--- src/rtl/system_bus_pkg.sv ---
// Shared definitions for the two-master system bus.
//   WIDTH_DEFAULT : default address/data width in bits
//   master_e      : master index (M0 = core 0, M1 = core 1)
//   GNT_*         : one-hot grant encodings (00 = bus idle)
package system_bus_pkg;

  localparam int WIDTH_DEFAULT = 8;

  typedef enum logic {
    M0 = 1'b0,
    M1 = 1'b1
  } master_e;

  localparam logic [1:0] GNT_NONE = 2'b00;
  localparam logic [1:0] GNT_M0   = 2'b01;
  localparam logic [1:0] GNT_M1   = 2'b10;

endpackage

--- src/rtl/system_bus_arbiter.sv ---
// Registered round-robin arbiter for two masters.
//   clk     : system clock
//   rst_n   : asynchronous active-low reset
//   request : request[i] = master i wants the bus
//   grant   : registered one-hot grant, 00 when idle
// The owner keeps the bus while it requests. When it drops, the bus is
// handed straight to the other master if it is requesting. From idle, a
// single requester wins outright and a tie goes to the master favoured by
// the pointer. Every new grant moves the pointer to favour the other master.
module bus_arbiter
  import system_bus_pkg::*;
(
  input  logic       clk,
  input  logic       rst_n,
  input  logic [1:0] request,
  output logic [1:0] grant
);

  master_e favour;

  // NOTE: state registers use non-blocking assignments so every branch
  // reads the pre-edge grant/pointer values, independent of statement order.
  always_ff @(posedge clk or negedge rst_n) begin
    if (!rst_n) begin
      grant  <= GNT_NONE;
      favour <= M0;
    end else begin
      case (grant)
        GNT_M0: begin
          if (!request[0]) begin
            if (request[1]) begin
              grant  <= GNT_M1;
              favour <= M0;
            end else begin
              grant  <= GNT_NONE;
            end
          end
        end
        GNT_M1: begin
          if (!request[1]) begin
            if (request[0]) begin
              grant  <= GNT_M0;
              favour <= M1;
            end else begin
              grant  <= GNT_NONE;
            end
          end
        end
        default: begin
          // Idle (11 is unreachable and recovers through here as well).
          case (request)
            2'b01: begin
              grant  <= GNT_M0;
              favour <= M1;
            end
            2'b10: begin
              grant  <= GNT_M1;
              favour <= M0;
            end
            2'b11: begin
              if (favour == M0) begin
                grant  <= GNT_M0;
                favour <= M1;
              end else begin
                grant  <= GNT_M1;
                favour <= M0;
              end
            end
            default: grant <= GNT_NONE;
          endcase
        end
      endcase
    end
  end

endmodule

--- src/rtl/system_bus.sv ---
// Two-master shared-memory system bus for the dual-core CPU.
//   clk        : system clock
//   reset      : asynchronous active-low reset (0 = in reset)
//   request    : per-master bus request
//   adr0/adr1  : word addresses of master 0 / master 1
//   writedata0/writedata1, memwrite0/memwrite1 : write data and enables
//   grant      : registered one-hot grant, 00 = idle
//   memdata    : mem[address of granted master], 0 when idle
// The arbiter picks the owner; only the owner's address, data and write
// enable reach the 2^WIDTH x WIDTH memory.
module system_bus
  import system_bus_pkg::*;
#(
  parameter int WIDTH = WIDTH_DEFAULT
) (
  input  logic             clk,
  input  logic             reset,
  input  logic [1:0]       request,
  input  logic [WIDTH-1:0] adr0,
  input  logic [WIDTH-1:0] adr1,
  input  logic [WIDTH-1:0] writedata0,
  input  logic [WIDTH-1:0] writedata1,
  input  logic             memwrite0,
  input  logic             memwrite1,
  output logic [1:0]       grant,
  output logic [WIDTH-1:0] memdata
);

  localparam int DEPTH = 2 ** WIDTH;

  logic [WIDTH-1:0] mem [DEPTH];

  bus_arbiter u_arbiter (
    .clk     (clk),
    .rst_n   (reset),
    .request (request),
    .grant   (grant)
  );

  // NOTE: the memory array has no reset branch; its contents come from the
  // configuration state and survive reset. Writes are still gated by reset
  // so a transfer caught by reset on the same edge is dropped.
  always_ff @(posedge clk) begin
    if (reset) begin
      if (grant == GNT_M0 && memwrite0) begin
        mem[adr0] <= writedata0;
      end else if (grant == GNT_M1 && memwrite1) begin
        mem[adr1] <= writedata1;
      end
    end
  end

  // NOTE: memdata gets a default before the case so every path assigns it
  // and no latch is inferred.
  always_comb begin
    memdata = '0;
    case (grant)
      GNT_M0:  memdata = mem[adr0];
      GNT_M1:  memdata = mem[adr1];
      default: memdata = '0;
    endcase
  end

endmodule

--- config.mk ---
export PLATFORM = asap7
export DESIGN_NAME = system_bus
export DESIGN_NICKNAME = d
export VERILOG_FILES = /design/src/rtl/system_bus_pkg.sv /design/src/rtl/system_bus_arbiter.sv /design/src/rtl/system_bus.sv
export SDC_FILE = /design/constraint.sdc
export NUM_CORES = 2
export LEC_CHECK = 0
export CAP_MARGIN = 20
export CORE_MARGIN = 1
export CORE_UTILIZATION = 50
export CORNER = TC
export DETAILED_ROUTE_END_ITERATION = 16
export DONT_BUFFER_PORTS = 1
export PLACE_DENSITY_LB_ADDON = 0.1
export SLEW_MARGIN = 5
export SYNTH_ARGS = -nofsm -noshare
export SYNTH_HDL_FRONTEND = slang
export SYNTH_SLANG_ARGS = --single-unit
--- constraint.sdc ---
# times in ps, capacitances in fF
create_clock -name clk -period 900 [get_ports clk]
set_input_delay 180 -clock clk [delete_from_list [all_inputs] [get_ports clk]]
set_output_delay 180 -clock clk [all_outputs]
set_load 1 [all_outputs]
-- After elaboration in Yosys (flattened, before gate mapping)
Memory sizes are Yosys's and may differ from the RTL's.
Cells that the tools add are included.
- eq/ne operators: 9
- reductions and logical operators: 6
- muxes and demuxes: 25
- operators with widths (cell ; number):
    $mux W8 ; 2
    $pmux W8 S2 ; 1
    $mux W1 ; 14
    $mux W2 ; 4
    $ne A2 B2 Y1 const B ; 4
    $reduce_or A8 Y1 ; 1
    $eq A2 B2 Y1 const B ; 3
    $pmux W2 S3 ; 1
    $reduce_and A5 Y1 ; 1
    $reduce_bool A5 Y1 ; 1
    $eq A2 B1 Y1 const B ; 2
    $pmux W2 S2 ; 1
    $pmux W1 S3 ; 1
    $logic_and A1 B1 Y1 ; 2
    $pmux W1 S2 ; 1
    $reduce_and A2 Y1 ; 1
- bits in registers: 3
- memories kept: 1
- memory bits (writable): 2048
- bits of input ports: 38
- output and inout bits: 10
- memory list (memory ; words ; bits a word ; rd ports ; clocked after memory_dff ; write ports ; RTL line ; source):
    mem ; 256 ; 8 ; 2 ; 0 ; 1 ; system_bus.sv:31 ; logic [WIDTH-1:0] mem [DEPTH];

-- Longest topological paths before layout
- depth in word-level cells: 8
- depth in mapped cells: 15
- depth with buffers taken out: 8

-- Cells and area by module
A second synthesis with hierarchy kept.
- cells, all modules: 14721
- area, all modules: 1763.684 um^2
- by module, submodules not included (module ; seq. area each (um^2) ; cells an instance ; instances ; area each (um^2)):
    system_bus ; 597.197 ; 14704 ; 1 ; 1761.322
    bus_arbiter ; 1.137 ; 17 ; 1 ; 2.362

-- Worst setup path after synthesis
No wires, ideal clock.
- path kind: input to output
- from: input port adr0[0]
- to: output port memdata[2]
- arrival time: 494.3 ps
- path slack: 225.7 ps
- stages on the path: 11
- data required time: 720.0 ps
- cells stage by stage: BUFx6f > BUFx6f > BUFx3 > BUFx2 > OA211x2 > OR3x1 > AO21x1 > OA211x2 > OA22x2 > OR3x1 > AO222x2
- cells in the longest elaborated chain, start to end: 2
- ends and longest elaborated chain (what ; RTL line ; source):
    start: declaration ; system_bus.sv:19 ; input logic [WIDTH-1:0] adr0,
    $mem_v2 Z256 W8 ; -- ;
    $pmux W8 S2 ; system_bus.sv:57 ; case (grant)
    end: declaration ; system_bus.sv:26 ; output logic [WIDTH-1:0] memdata
Every way passes these cells.

-- Final worst setup path
- from: input port adr0[1]
- to: output port memdata[3]
Same word-level chain as after synthesis.

==> flow_summary.toml <==
[clock_tree]
cts_root_buf = "BUFx16f"
clock_sinks = 2051
h-tree-depth = 3
clkTransAtPathRegs_ps = 16
clock_path_buffers = 4
clock_latency_ps = 137
numCtsBuffers = 123
cts_tree = "built"

[timing]
fin_crit_sh_pct = 104
fin_ws_ps = -33.3
slew_viol_final = 52
slew_headroom_pct = -48.6
finalHoldViolations = 0
finClkSkew_ps = 18.2
fin_crit_ps = 933
tns_ps = -93.6
worstMarginPinSlew_ps = 475
setup_viol = 7
holdWs_ps = 32.4
fmax_mhz = 1070

[synth]
ys_types = 42
synth.top_cell.area_share_pct = 33.7
synth_top_flop_cell = "DFFHQNx1"
synthCells = 14700
synth_most_common_cell = "NAND2x1"
syn_area_um2 = 1770
syn_avg_cell_area_um2 = 0.121
ys_ff_latch = 2051
synth_commonest_cells = "3439 x NAND2x1, 2400 x OA21x2, 2048 x DFFHQNx1"
ys_async_sr_fraction_pct = 0.146
synth_warnings = 1
synth.area.top_cells = "DFFHQNx1 34%, NAND2x1 17%, OA21x2 14%"
yosysTopAreaCell = "DFFHQNx1"
ys_seq_area_share_pct = 33.8

[drt]
via_count = 145000
m4_length_mm = 10.7
drtIter0Drc = 4274
drt-m2-wl_mm = 21.4
drt-wirelength-per-cell_um = 4.39
firstDrtPassIters = 6
dr_wl_m3_mm = 29.6
postRouteWirelength_mm = 63.9
drc = 0
vias_per_cell = 9.98
drtAntennaViolNets = 0

[setup_path]
critPathLaunchType = "input pin"
cp_common_cell = "OA211x2"
worstPathArrival_ps = 753
cpPeakStageDelay_ps = 92
cp_top_family = "compound AO/OA/AOI/OAI gates"
ff2ff_path_depth = 7
timing.rr.start = "u_arbiter.grant[1]"
crit_buf_inv = 2
path_class = "in2out"
r2r-end = "mem[57][3]"
r2r_slack_ps = 239
worstPathMaxFanout = 98
worstPathCellList = "BUFx24 -> BUFx12f -> OA211x2 -> OA21x2 -> OA221x2 -> OR5x1 -> OA211x2 -> AO22x1 -> AO211x2"
crit_slowest_cell = "OA211x2"
required_ps = 720
worstSetupEndpointType = "output pin"

[floorplan]
fp.dieArea_um2 = 3780
core_area_um2 = 3530
start_util_pct = 50.1
io_pins = 48
die_w_um = 61.5
fp-row-count = 220
die_h_um = 61.5

[finish]
fillers = 17800
diodes = 0
area_delta_synth_final_pct = 2.88
fin_util_pct = 51.6
drive_gt1_share_pct = 39.5
finalNetCount = 13800

[placed_design]
place_hpwl_mm = 37.1
place_ws_ps = -226
io_buffers = 0
gp_congestion = 0.621

[global_routing]
grt_pass1_vias = 116000
grt_max_degree = 186
overflow = 0
grt_usage_pct = 18.7
grt_pass1_wl_mm = 83.5

[power_and_ir_drop]
leakage_nw = 1820
vdd_drop_max_uv = 3550
powerDensity_nw_per_um2 = 3590

[run]
max-cap-violations = 0

[status]
status = "finished with violations"
violations = "slew limit, setup timing"

[min_path]
worstHoldPathType = "in2async"
## metrics by stage
step	instances	power, W	area (um2)
after detailed placement	14200	0.00389	1720
after global placement	14200	0.00388	1720
after floorplan	14700	0.00370	1770
final	14600	0.00654	1820
after global routing	14600	0.00662	1820
after CTS	14500	0.00647	1800
## timing repair
| item | in CTS | in global routing |
|---|---|---|
| pin swaps | 53 | 46 |
| hold buffers | 1 | 0 |
| hold endpoints to repair | 3 | 0 |
| setup buffers | 15 | 41 |
| gates cloned | 36 | 47 |
| gates resized for setup | 32 | 62 |
| endpoints found under the setup margin | 8 | 8 |
## report_power, final
part           internal [W]  switching, W
Combinational      0.000460      0.000564
Clock               0.00160       0.00105
Sequential          0.00280     0.0000586
Total               0.00486       0.00168
## cells in the final DEF, fill, tap and decap left out, types with 6 or more instances in the layout
master and n:
DFFHQNx1 2048, BUFx2 17, OR5x1 9, OA22x2 6
AO222x2 7, AO21x1 870, AO32x1 83, AOI21x1 7
BUFx12f 18, AO22x1 9, NAND2x2 7, AO33x2 19
BUFx16f 74, OR3x1 57, NAND2x1 3439, OA221x2 55
OA33x2 114, OA21x2 2400, OA211x2 1478, AO221x1 128
AOI211x1 112, OAI21x1 96, INVx5 9, BUFx10 51
BUFx24 150, INVx3 22, OR4x1 174, INVx1 1010
AND2x2 190, BUFx6f 129, BUFx8 7, BUFx3 269
AO21x2 19, BUFx4f 34, AND3x1 29, NOR2x1 321
OR2x2 380
## metal layers
| layer | up-vias | global-route usage, % | part of all wire (%) |
|---|---|---|---|
| M1 | 48200 | - | - |
| M2 | 81600 | 42.7 | 33 |
| M3 | 13900 | 37.1 | 46 |
| M4 | 1415 | 8.10 | 17 |
| M5 | 49 | 3.70 | 3.2 |
| M6 | 14 | 0.00324 | 0.050 |
| M7 | - | 0.134 | 0.086 |
## layout make-up
cell class	instances	area, um2	area share (%)
clock buffers	200	64.8	3.56
tie cells	3	0.131	0.00720
clock inverters	28	2.68	0.147
inverters	1022	45.4	2.50
well taps	662	19.3	1.06
repair buffers	551	88.7	4.87
multi-input cells	10000	1000	55.0
flip-flops and latches	2051	598	32.9
## kinds of logic (layout without fill, tap and decap cells)
family	Yosys count	in the layout	synth area share, %
flip-flops	2051	2051	33.8
buffers and inverters	2590	1801	9.64
AND/OR/NAND/NOR	4625	4625	23.1
other	1	3	0.00247
AO/OA/AOI/OAI	5416	5416	33.5
## worst register-to-register path: stages (launching register included)
cell and delay, ps:
DFFASRHQNx1 89, INVx4 34, AND4x1 128, BUFx3 82
AND2x2 29, AO21x2 65, BUFx6f 66, OA21x2 145
## how the worst max path moves through the flow
stage | start | end | slack (ps) | cells after the start
CTS | adr1[2] | memdata[7] | -2 | 11
global route | adr0[0] | memdata[2] | -5 | 14
floorplan | adr0[0] | memdata[2] | 226 | 11
finish | adr0[1] | memdata[3] | -33 | 9
global placement | adr0[0] | memdata[7] | -221 | 11
detailed placement | adr0[0] | memdata[7] | -226 | 11
## state kept, by name, indices dropped and copies added (netlist names)
signal / flops
mem: 2048
u_arbiter.favour: 1
u_arbiter.grant: 2
No activity file was read; power rests on OpenSTA's default activity.
